File: src/rtl/alu_wb_stage.sv
// -----------------------------------------------------------------------------
// alu_wb_stage
//
// Writeback stage that sits directly after the 4-bit ALU. Each accepted ALU
// result is:
//   * written to a 4 x 4-bit register file (when wr_en is set),
//   * committed to the Z/C/S flag register (C/S only for arithmetic results),
//   * pushed into a 2-entry result FIFO drained by a valid/ready consumer.
// The register-file read ports feed the ALU operands. Each port bypasses a
// write that is being accepted in the same cycle.
//
// Ports
//   clk, reset_n            clock, asynchronous active-low reset
//   in_valid / in_ready     ALU result handshake
//   R, zero, carry, sign    ALU result and flags (carry/sign valid only if arit)
//   arit                    result came from an arithmetic operation
//   wr_en, wr_addr          register-file write control
//   rd_addr_a/b, rd_a/b     combinational operand read ports with bypass
//   flag_z/c/s              committed flags
//   out_valid / out_ready   result FIFO handshake
//   out_data                FIFO head {wr_addr, s, c, z, R}
// -----------------------------------------------------------------------------
module alu_wb_stage #(
  parameter int NREG       = 4,  // address width is fixed at 2 bits
  parameter int FIFO_DEPTH = 2   // only a depth of 2 is supported
) (
  input  logic       clk,
  input  logic       reset_n,
  input  logic       in_valid,
  output logic       in_ready,
  input  logic [3:0] R,
  input  logic       zero,
  input  logic       carry,
  input  logic       sign,
  input  logic       arit,
  input  logic       wr_en,
  input  logic [1:0] wr_addr,
  input  logic [1:0] rd_addr_a,
  input  logic [1:0] rd_addr_b,
  output logic [3:0] rd_a,
  output logic [3:0] rd_b,
  output logic       flag_z,
  output logic       flag_c,
  output logic       flag_s,
  output logic       out_valid,
  input  logic       out_ready,
  output logic [8:0] out_data
);

  logic [3:0] regs [NREG];
  logic [1:0] count;
  logic [8:0] head_q;
  logic [8:0] tail_q;

  logic       accept;
  logic       pop;
  logic       c_next;
  logic       s_next;
  logic [8:0] push_data;

  // A full FIFO can still take a result in a cycle where the consumer pops.
  assign in_ready  = (count < 2'(FIFO_DEPTH)) | out_ready;
  assign accept    = in_valid & in_ready;
  assign out_valid = (count != 2'd0);
  assign pop       = out_valid & out_ready;
  assign out_data  = head_q;

  // The select is always known, so undefined ALU C/S in logic mode never
  // reach the flags, the FIFO or any output.
  always_comb begin
    // NOTE: every always_comb output gets a default first so no path leaves
    // it unassigned, which would otherwise infer a latch.
    c_next = flag_c;
    s_next = flag_s;
    if (arit) begin
      c_next = carry;
      s_next = sign;
    end
  end

  // FIFO entries carry the flag values as they will be after this commit.
  assign push_data = {wr_addr, s_next, c_next, zero, R};

  // Same-cycle bypass, only when the write is really being accepted.
  assign rd_a = (accept && wr_en && (wr_addr == rd_addr_a)) ? R : regs[rd_addr_a];
  assign rd_b = (accept && wr_en && (wr_addr == rd_addr_b)) ? R : regs[rd_addr_b];

  // Register file and flags.
  always_ff @(posedge clk or negedge reset_n) begin
    if (!reset_n) begin
      // NOTE: the register file is small and must read as zero after reset,
      // so it lives in flops with an explicit reset rather than in a RAM.
      for (int i = 0; i < NREG; i++) regs[i] <= 4'b0000;
      flag_z <= 1'b0;
      flag_c <= 1'b0;
      flag_s <= 1'b0;
    end else if (accept) begin
      // NOTE: sequential state uses non-blocking assignments so every flop
      // samples pre-edge values regardless of statement order.
      if (wr_en) regs[wr_addr] <= R;
      flag_z <= zero;
      flag_c <= c_next;
      flag_s <= s_next;
    end
  end

  // Two-entry result FIFO: head_q is the registered output entry, tail_q the
  // entry behind it. When the FIFO empties, head_q keeps its last value.
  always_ff @(posedge clk or negedge reset_n) begin
    if (!reset_n) begin
      count  <= 2'd0;
      head_q <= '0;
      tail_q <= '0;
    end else begin
      unique case ({accept, pop})
        2'b10: begin
          if (count == 2'd0) head_q <= push_data;
          else               tail_q <= push_data;
          count <= count + 2'd1;
        end
        2'b01: begin
          if (count == 2'd2) head_q <= tail_q;
          count <= count - 2'd1;
        end
        2'b11: begin
          if (count == 2'd1) begin
            head_q <= push_data;
          end else begin
            head_q <= tail_q;
            tail_q <= push_data;
          end
        end
        default: ;
      endcase
    end
  end

endmodule

File: config.mk
export PLATFORM = ihp-sg13g2
export DESIGN_NAME = alu_wb_stage
export DESIGN_NICKNAME = d
export VERILOG_FILES = /design/src/rtl/alu_wb_stage.sv
export SDC_FILE = /design/constraint.sdc
export NUM_CORES = 1
export LEC_CHECK = 0
export ABC_AREA = 1
export BUFFER_PORTS_ARGS = -buffer_cell sg13g2_buf_2
export CAP_MARGIN = 20
export CORE_UTILIZATION = 57
export CTS_BUF_LIST = sg13g2_buf_8 sg13g2_buf_16
export CTS_CLUSTER_DIAMETER = 100
export DETAILED_ROUTE_END_ITERATION = 7
export PLACE_DENSITY = 0.82
export SLEW_MARGIN = 10
export SYNTH_ARGS = -nofsm -noshare
export SYNTH_HDL_FRONTEND = slang
export SYNTH_SLANG_ARGS = --single-unit
File: constraint.sdc
create_clock -name clk -period 1.1 [get_ports clk]
set_input_delay 0.11 -clock clk [delete_from_list [all_inputs] [get_ports clk]]
set_output_delay 0.11 -clock clk [all_outputs]
set_load 0.02 [all_outputs]
# --- Yosys cells after proc, flatten, opt, wreduce, memory -nomap -nowiden ---
# Index checks and enable logic that the tools add are counted.
classes:
  add_sub_neg: 2
  order_cmp: 5
  reduce_logical: 12
  mux: 21
  n_bitwise: 6
  eq_ne: 11
ops:
  columns: ["op", "n"]
  rows:
  - ["9-bit 2-to-1 mux", 5]
  - ["4-bit 2-to-1 mux", 7]
  - ["9-bit one-hot mux with 3 select lines", 1]
  - ["9-bit one-hot mux with 2 select lines", 1]
  - ["4-bit binary-select mux with 2-bit select", 2]
  - ["16-bit bitwise mux", 1]
  - ["3-bit >= comparator (second input constant)", 3]
  - ["2-bit NOT with 3-bit output", 3]
  - ["4-bit demux with 2-bit select", 1]
  - ["2-bit != test (second input constant)", 4]
  - ["2-bit == test (second input constant)", 3]
  - ["3-bit AND reduction", 2]
  - ["2-bit nonzero test", 3]
  - ["2-bit by 1-bit == test with 1-bit output (second input constant)", 2]
  - ["2-bit == test", 2]
  - ["1-bit logical AND", 4]
  - ["2-bit one-hot mux with 2 select lines", 1]
  - ["3-bit by 1-bit < comparator with 1-bit output (second input constant)", 1]
  - ["3-bit nonzero test", 1]
  - ["2-bit by 1-bit adder with 2-bit output (second input constant)", 1]
  - ["1-bit AND", 2]
  - ["2-bit logical NOT", 1]
  - ["2-bit < comparator (second input constant)", 1]
  - ["1-bit 2-to-1 mux", 2]
  - ["3 further kinds", 3]
totals:
  wordCells: 67
  register_bits: 39
  in_bits: 19
  output_inout_bits: 22

# --- Logic depth before layout (Yosys ltp) ---
# Gate-level depths: netlist of the first run.
depth:
  ltp_word: 6
  depth_mapped: 8

# --- Worst setup path after synthesis of the first run ---
# No wires, ideal clock.
synth_path:
  path_kind: "flip-flop to output port"
  from: "reg count[1]"
  to: "out rd_a[0]"
  arrival_time_ns: 0.823
  required_time_ns: 0.990
  path_slack_ns: 0.167
  path_buffers: 0
  path_stages_with_launch: 7
  path_cell_list: "dfrbpq_1 > nand2_2 > nand3_1 > inv_4 > nand2_1 > nand2_1 > nand2_1"
synth_between:
  elab_chain_len: 6
synth_lines:
  columns: ["element", "line_no", "text"]
  rows:
  - ["from (decl)", "51", "logic [1:0] count;"]
  - ["from (signal assigned)", "119", "count <= count + 2'd1;"]
  - ["from (signal assigned)", "123", "count <= count - 2'd1;"]
  - ["2-bit < comparator", "62", "assign in_ready = (count < 2'(FIFO_DEPTH)) | out_ready;"]
  - ["1-bit bitwise OR", "62", null]
  - ["named net in_ready", "30", "output logic in_ready,"]
  - ["1-bit AND", "63", "assign accept = in_valid & in_ready;"]
  - ["1-bit logical AND (2 in a row)", "85", "assign rd_a = (accept && wr_en && (wr_addr == rd_addr_a)) ? R : regs[rd_addr_a];"]
  - ["4-bit 2-to-1 mux", "85", null]
  - ["to (decl)", "40", "output logic [3:0] rd_a,"]
# The timed path passes the listed nets, and every way through them passes these cells.

# --- Final worst setup path of the first run ---
layout_path:
  from: "reg count[1]"
  to: "out rd_a[3]"
layout_between:
  elab_chain_len: 6
layout_lines:
  columns: ["element", "line_no"]
  rows:
  - ["2-bit < comparator", "62"]
  - ["1-bit bitwise OR", "62"]
  - ["1-bit AND", "63"]
  - ["1-bit logical AND (2 in a row)", "85"]
  - ["4-bit 2-to-1 mux", "85"]
# Every way passes these cells.

==> results of run 1 <==
-- per-stage QoR --
stage / setup WS [ns] / util (%) / power, mW / hold WS (ns) / setup TNS, ns
4_1_cts: 0.00801 / 68.8 / 5.40 / 0.158 / 0
5_1_grt: -0.0407 / 69.4 / 5.71 / 0.154 / -0.227
3_5_place_dp: 0.0859 / 65.7 / 4.41 / 0.281 / 0
2_1_floorplan: 0.167 / - / 3.84 / 0.207 / 0
6_report: 0.0475 / 69.4 / 5.39 / 0.170 / 0
3_3_place_gp: 0.129 / 65.7 / 4.35 / 0.277 / 0
-- cell usage after synthesis --
| master | number | area share [%] |
|---|---|---|
| sg13g2_buf_1 | 2 | 0.34 |
| sg13g2_nor2b_1 | 4 | 0.85 |
| sg13g2_dfrbpq_1 | 39 | 45 |
| sg13g2_buf_2 | 3 | 0.64 |
| sg13g2_inv_1 | 46 | 5.9 |
| sg13g2_nor2_1 | 32 | 5.5 |
| sg13g2_xor2_1 | 4 | 1.4 |
| sg13g2_nand3_1 | 44 | 9.4 |
| sg13g2_buf_4 | 3 | 1.0 |
| sg13g2_a21o_1 | 1 | 0.30 |
| sg13g2_nand2b_1 | 1 | 0.21 |
| sg13g2_buf_8 | 1 | 0.56 |
| sg13g2_nor3_1 | 16 | 3.4 |
| sg13g2_a21oi_1 | 5 | 1.1 |
| sg13g2_nor2_2 | 1 | 0.26 |
| sg13g2_o21ai_1 | 10 | 2.1 |
| sg13g2_a21oi_2 | 1 | 0.34 |
| sg13g2_inv_4 | 2 | 0.51 |
| sg13g2_nand2_1 | 108 | 18 |
| sg13g2_inv_2 | 1 | 0.17 |
| sg13g2_nand2_2 | 4 | 1.0 |
| sg13g2_nor2b_2 | 2 | 0.60 |
| sg13g2_nand4_1 | 4 | 1.0 |
-- sequential cells by signal (all words and copies together) (netlist names) --
register,flops
flag_c,1
tail_q,9
out_data,9
flag_z,1
count,2
flag_s,1
regs,16
-- final cells by class --
type	count	area, µm²	area share (%)
Clock inverter	1	5.44	0.110
Clock buffer	9	212	4.28
Multi-Input combinational cell	237	1960	39.6
Timing Repair Buffer	65	588	11.9
Sequential cell	39	1910	38.6
Inverter	49	279	5.63
-- critical path: stages (launching register included) --
cell	delay, ns
sg13g2_dfrbpq_2	0.19
sg13g2_nand2_2	0.04
sg13g2_nand3_1	0.13
sg13g2_inv_4	0.09
sg13g2_buf_8	0.09
sg13g2_nand3_1	0.07
sg13g2_nand2_1	0.05
sg13g2_buf_2	0.10
-- cell families (layout without fill, tap and decap cells) --
family                    count (synthesis)  count (layout)
and+or+nand+nor                         216             216
buffers and inverters                    58             124
DFF                                      39              39
AOI/OAI and AO/OA                        17              17
xor gates and xnor gates                  4               4
-- repair_timing --
action / CTS / global route
endpoints found under the setup margin: 8 / 9
setup buffers: 0 / 2
gates resized for setup: 2 / 4
pin swaps: 0 / 7
cloned: 0 / 0
-- routing by layer --
metal | vias to the layer above | part of all wire [%]
Metal3 | 83 | 41
Metal5 | - | 0.24
Metal1 | 1205 | -
Metal4 | 2 | 7.0
Metal2 | 969 | 52
-- power by group through the flow --
stage	logic, mW	clock network, mW	registers [mW]
after floorplan	0.846	0	2.99
after global placement	1.43	0	2.92
after detailed placement	1.47	0	2.94
after CTS	1.48	0.987	2.93
after global routing	1.69	1.04	2.98
final	1.50	0.971	2.93
-- worst max path at each step --
stage	startpoint	to	slack [ns]
detailed placement	count[1]$_DFFE_PN0P_	out_data[7]$_DFFE_PN0P_	0.09
global route	count[1]$_DFFE_PN0P_	rd_b[3]	-0.04
floorplan	count[1]$_DFFE_PN0P_	rd_a[0]	0.17
global placement	count[1]$_DFFE_PN0P_	out_data[1]$_DFFE_PN0P_	0.13
finish	count[1]$_DFFE_PN0P_	rd_a[3]	0.05
CTS	count[1]$_DFFE_PN0P_	rd_a[2]	0.008
==> results by group, run 1 <==
Detailed routing
  • Post-DR wirelength/cell: 21.2 µm
  • Total vias in the final route: 2259
  • Total wirelength of the detailed-routed design: 8.50 mm
  • Wire length on Metal4: 592 µm
  • Length of routed wiring on Metal2: 4.39 mm
  • Final routed DRC violation total: 0
  • Post-detailed-route count of antenna-violating nets: 0
  • Vias per std cell: 5.65
  • 1st-pass router iterations: 4
  • Routed length on Metal3: 3.50 mm
  • Violation count after the first detailed-routing iteration: 126

Global routing
  • Metal4 capacity usage during global routing: 0%
  • Total routing usage reported by global routing: 8.36%
  • Metal2 demand-to-capacity share in global routing: 21.7%
  • Busiest metal layer after global routing: Metal2
  • Wire length of the first global-routing pass: 13.6 mm
  • Via count of the first global-routing pass: 2271
  • Global route overflow: 0
  • GR Util Metal3: 12.8%
  • Maximum number of pins on one net before global-route repair: 9
  • Number of antenna violations at the first check in global routing: 0

Power
  • Fraction of power consumed by the clock network: 18.0%
  • Switching Fraction: 27.8%
  • Cell-internal power: 3.89 mW
  • Fraction of power consumed by combinational cells: 27.7%
  • Power density over the cells: 1090 nW/µm²
  • P_sw: 1.50 mW
  • Peak supply drop: 12.8 mV
  • Static leakage: 165 nW
  • Part of the power in registers: 54.3%

Clock network
  • Clock network latency to the later pin of the worst-skew pair: 0.17 ns
  • Clock Sinks: 39
  • CTS clk-pin slew, worst paths: 0.03 ns
  • Longest Clk Path Bufs: 2
  • Num CTS Buffers: 9
  • Count of hold-fix buffers inserted at cts: 0
  • Number of levels the H-tree was split into: 3
  • TritonCTS clock tree: built
  • Root Driver: sg13g2_buf_8

Setup path
  • Internal reg-to-reg setup slack: 0.11 ns
  • Worst-path fanout max: 7
  • Sort of element at the start of the critical path: flip-flop
  • Type of the worst setup path: reg2out
  • Endpoint of the most critical register-to-register path: out_data[7]$_DFFE_PN0P_
  • CP Data Required Time: 0.99 ns
  • Worst r2r src: count[0]$_DFFE_PN0P_
  • Reg2reg path depth: 7
  • Arrival time of the worst setup path: 0.94 ns
  • Crit path capture type: primary output

Placed design
  • Cell area after placement: 4700 µm²
  • Routability congestion estimate from global placement: 0.482
  • Post-detailed-placement half-perimeter wirelength: 6.68 mm
  • Count of port buffers added during placement: 40
  • Placed cells: 388

STA
  • Fmax: 950 MHz
  • Final count of negative-setup-slack endpoints: 0
  • Unrepaired setup endpoints after global routing: yes
  • Count of final hold-check violations: 0
  • Minimum clock period after layout: 1.05 ns
  • Number of max-fanout violations in the final report: 0
  • Final worst path period share: 95.7%
  • Pin slew with the least headroom to its limit: 0.233 ns
  • Clock Skew: 0.00240 ns
  • Slew HR: 90.7%
  • Final count of pins violating max slew: 0

Synth
  • Post-synthesis compound-gate area fraction: 3.84%
  • Post-Synthesis Mean Instance Area: 12.7 µm²
  • Multiplexer share of the synthesized area: 0%
  • Simple-gate share of the synthesized area: 40.7%
  • Share of the synthesized netlist area taken by xor and xnor gates: 1.37%
  • Count of unique library cells instantiated by Yosys: 23
  • Synthesized Nets: 353
  • Number of instances in the synthesized netlist: 334
  • Count of warnings emitted by yosys: 1
  • Summed instance area of the synthesized netlist: 4250 µm²
  • Combinational family with the most area after synthesis: simple AND/OR/NAND/NOR gates
  • Sequential share of the synthesized area: 45.0%
  • Number of synthesized register bits: 39

Final layout
  • Summed area of non-filler cells in the final layout: 4960 µm²
  • Commonest non-fill, non-tap cells in the layout: sg13g2_nand2_1 (105), sg13g2_inv_1 (47), sg13g2_nand3_1 (44), sg13g2_buf_2 (42), sg13g2_dfrbpq_1 (38)
  • Filler Cells Inserted: 360
  • Non-Filler Instances: 400
  • Layout area overhead: 16.7%
  • Share of cells above drive strength 1: 17.3%
  • Number of nets in the final layout: 420
  • Antenna Cells: 0
  • Leading cell type in the layout, fill and taps excluded: sg13g2_nand2_1

Job
  • Max-cap violations: 0

Worst hold path
  • Cell count of the worst hold path: 3
  • Path class of the lowest-slack min-delay path: in2reg
  • Startpoint of the most critical hold path: zero
  • Hold worst-path end: flag_z$_DFFE_PN0P_

Floorplanning
  • Boundary pin count: 41
  • Overall die area: 14700 µm²
  • Core outline area: 7150 µm²
  • Row Count: 22
  • Vertical die dimension: 121 µm
  • Effective utilization at floorplan: 59.5%
  • Die W: 121 µm
  • Tap cell count: 0

Run status
  • Run status: finished, final reports clean
Power figures use the tool's default switching activity.
==> inputs of run 2 (changes only) <==
==> constraint.sdc (replaced) <==
create_clock -name clk -period 1.1 [get_ports clk]
set_input_delay 0.055 -clock clk [delete_from_list [all_inputs] [get_ports clk]]
set_output_delay 0.055 -clock clk [all_outputs]
set_load 0.02 [all_outputs]
==> run 2 against run 1 <==
  * Worst setup slack improved by 0.024 ns
  * Worst hold slack got worse by 0.056 ns
  * Clock skew fell by 0.00088 ns
  * First-iteration DRC count fell by 7.9%
  * Die area did not move
  * Total power barely moved
  * Non-clock buffer count rose by 4
  * Via count fell by 0.58%
  * Register-to-register slack improved by 0.04 ns
  * Combinational power barely moved
  * Clock power barely moved
  * Global-route usage did not move
  * Largest power group unchanged
==> results by group, run 2 (synthesized netlist as in run 1, its figures left out) <==
Final layout
  • Share of cells above drive strength 1: 16.6%
  • Multi-input logic area: 1960 µm²
  • Leading cell type in the layout, fill and taps excluded: sg13g2_nand2_1
  • Biggest register: regs
  • Filler Cells Inserted: 368
  • Commonest non-fill, non-tap cells in the layout: sg13g2_nand2_1 (106), sg13g2_inv_1 (47), sg13g2_nand3_1 (44), sg13g2_buf_2 (42), sg13g2_dfrbpq_1 (38)
  • Antenna Cells: 0
  • Register area: 1910 µm²
  • Layout area overhead: 17.1%
  • Summed area of non-filler cells in the final layout: 4980 µm²
  • Number of nets in the final layout: 424
  • Flip-flop count of the largest register, all copies and words added: 16

Global routing
  • Number of antenna violations at the first check in global routing: 0
  • Via count of the first global-routing pass: 2278
  • Global route overflow: 0
  • Total routing usage reported by global routing: 8.36%
  • Wire length of the first global-routing pass: 13.7 mm
  • Maximum number of pins on one net before global-route repair: 9

Floorplanning
  • Vertical die dimension: 121 µm
  • Overall die area: 14700 µm²
  • Tap cell count: 0
  • Die W: 121 µm
  • Boundary pin count: 41
  • Row Count: 22
  • Effective utilization at floorplan: 59.5%
  • Core outline area: 7150 µm²

Placed design
  • Post-detailed-placement half-perimeter wirelength: 6.45 mm
  • Cell area after placement: 4690 µm²
  • Count of port buffers added during placement: 40
  • Routability congestion estimate from global placement: 0.474

Clock network
  • Longest Clk Path Bufs: 2
  • Count of hold-fix buffers inserted at cts: 0
  • Clock Sinks: 39
  • Clock network latency to the later pin of the worst-skew pair: 0.17 ns
  • TritonCTS clock tree: built
  • Number of levels the H-tree was split into: 3
  • CTS clk-pin slew, worst paths: 0.03 ns
  • Num CTS Buffers: 9
  • Root Driver: sg13g2_buf_8

Setup path
  • Type of the worst setup path: reg2out
  • Worst-path fanout max: 6
  • Endpoint of the most critical register-to-register path: regs[14]$_DFFE_PN0P_
  • Crit path capture type: primary output
  • Arrival time of the worst setup path: 0.97 ns
  • Reg2reg path depth: 6
  • Internal reg-to-reg setup slack: 0.15 ns
  • Start point of the critical path: count[1]$_DFFE_PN0P_
  • CP Data Required Time: 1.04 ns
  • Sort of element at the start of the critical path: flip-flop
  • Worst r2r src: count[1]$_DFFE_PN0P_

STA
  • Number of max-fanout violations in the final report: 0
  • Minimum clock period after layout: 1.03 ns
  • Hold slack: 0.114 ns
  • Fmax: 972 MHz
  • Final worst path period share: 93.5%
  • Pin slew with the least headroom to its limit: 0.281 ns
  • Final count of negative-setup-slack endpoints: 0
  • Sum of negative setup slack: 0 ns
  • Unrepaired setup endpoints after global routing: yes
  • Count of final hold-check violations: 0
  • Final count of pins violating max slew: 0
  • Clock Skew: 0.00151 ns
  • Slew HR: 88.8%

Detailed routing
  • Post-detailed-route count of antenna-violating nets: 0
  • Total vias in the final route: 2246
  • Vias per std cell: 5.56
  • Routed length on Metal3: 3.66 mm
  • Violation count after the first detailed-routing iteration: 116
  • Wire length on Metal4: 158 µm
  • Length of routed wiring on Metal2: 4.59 mm
  • Final routed DRC violation total: 0
  • Post-DR wirelength/cell: 20.8 µm
  • Total wirelength of the detailed-routed design: 8.41 mm
  • 1st-pass router iterations: 4

Power
  • Peak supply drop: 11.5 mV
  • Power density over the cells: 1080 nW/µm²
  • Power Total: 5.39 mW
  • Static leakage: 161 nW

Run status
  • Run status: finished, final reports clean

Worst hold path
  • Path class of the lowest-slack min-delay path: in2reg
  • Hold worst-path end: flag_z$_DFFE_PN0P_
  • Startpoint of the most critical hold path: zero
  • Cell count of the worst hold path: 3

Job
  • Max-cap violations: 0
[run 2: worst max-delay path by stage]
stage | end | slack [ns] | cells after the start
after floorplan | rd_a[0] | 0.22 | 6
after global placement | regs[6]$_DFFE_PN0P_ | 0.15 | 5
after detailed placement | regs[14]$_DFFE_PN0P_ | 0.13 | 5
after CTS | rd_a[3] | 0.03 | 7
after global routing | rd_b[1] | -0.01 | 7
final | rd_b[1] | 0.07 | 7
[run 2: layout make-up]
type                       instances  area share, %
multi-input combinational        237           39.3
sequential                        39           38.4
inverter                          49           5.61
clock buffer                       9           4.27
timing repair buffer              69           12.2
clock inverter                     1          0.109
[run 2: routing by layer]
layer	share of wire [%]	global-route usage, %
Metal2	55	20.8
Metal5	0	0
Metal4	1.9	0
Metal3	44	13.5
[run 2: metrics by stage]
stage          setup WS, ns  std cells  util, %
2_1_floorplan         0.222        334        -
3_3_place_gp          0.149        388     65.6
4_1_cts              0.0271        399     68.8
3_5_place_dp          0.125        388     65.6
6_report             0.0713        404     69.7
5_1_grt            -0.00964        404     69.7
[run 2: what timing repair did]
action / in CTS / in global routing
gates cloned: 0 / 0
pin swaps: 0 / 1
setup endpoints to repair: 8 / 12
resized for setup: 0 / 6
setup buffers: 1 / 5
hold endpoints to repair: 0 / 0
[run 2: worst max-delay path, stage by stage, from the launching register on]
cell	delay, ns
sg13g2_dfrbpq_2	0.20
sg13g2_nand2_2	0.04
sg13g2_nand3_1	0.13
sg13g2_inv_4	0.08
sg13g2_buf_1	0.09
sg13g2_nand3_1	0.09
sg13g2_nand2_1	0.06
sg13g2_buf_2	0.11
[run 2: power breakdown]
group          switching, mW  total, mW  internal [mW]
Sequential             0.216       2.93           2.71
Clock                  0.366      0.969          0.602
Combinational          0.914       1.50          0.585
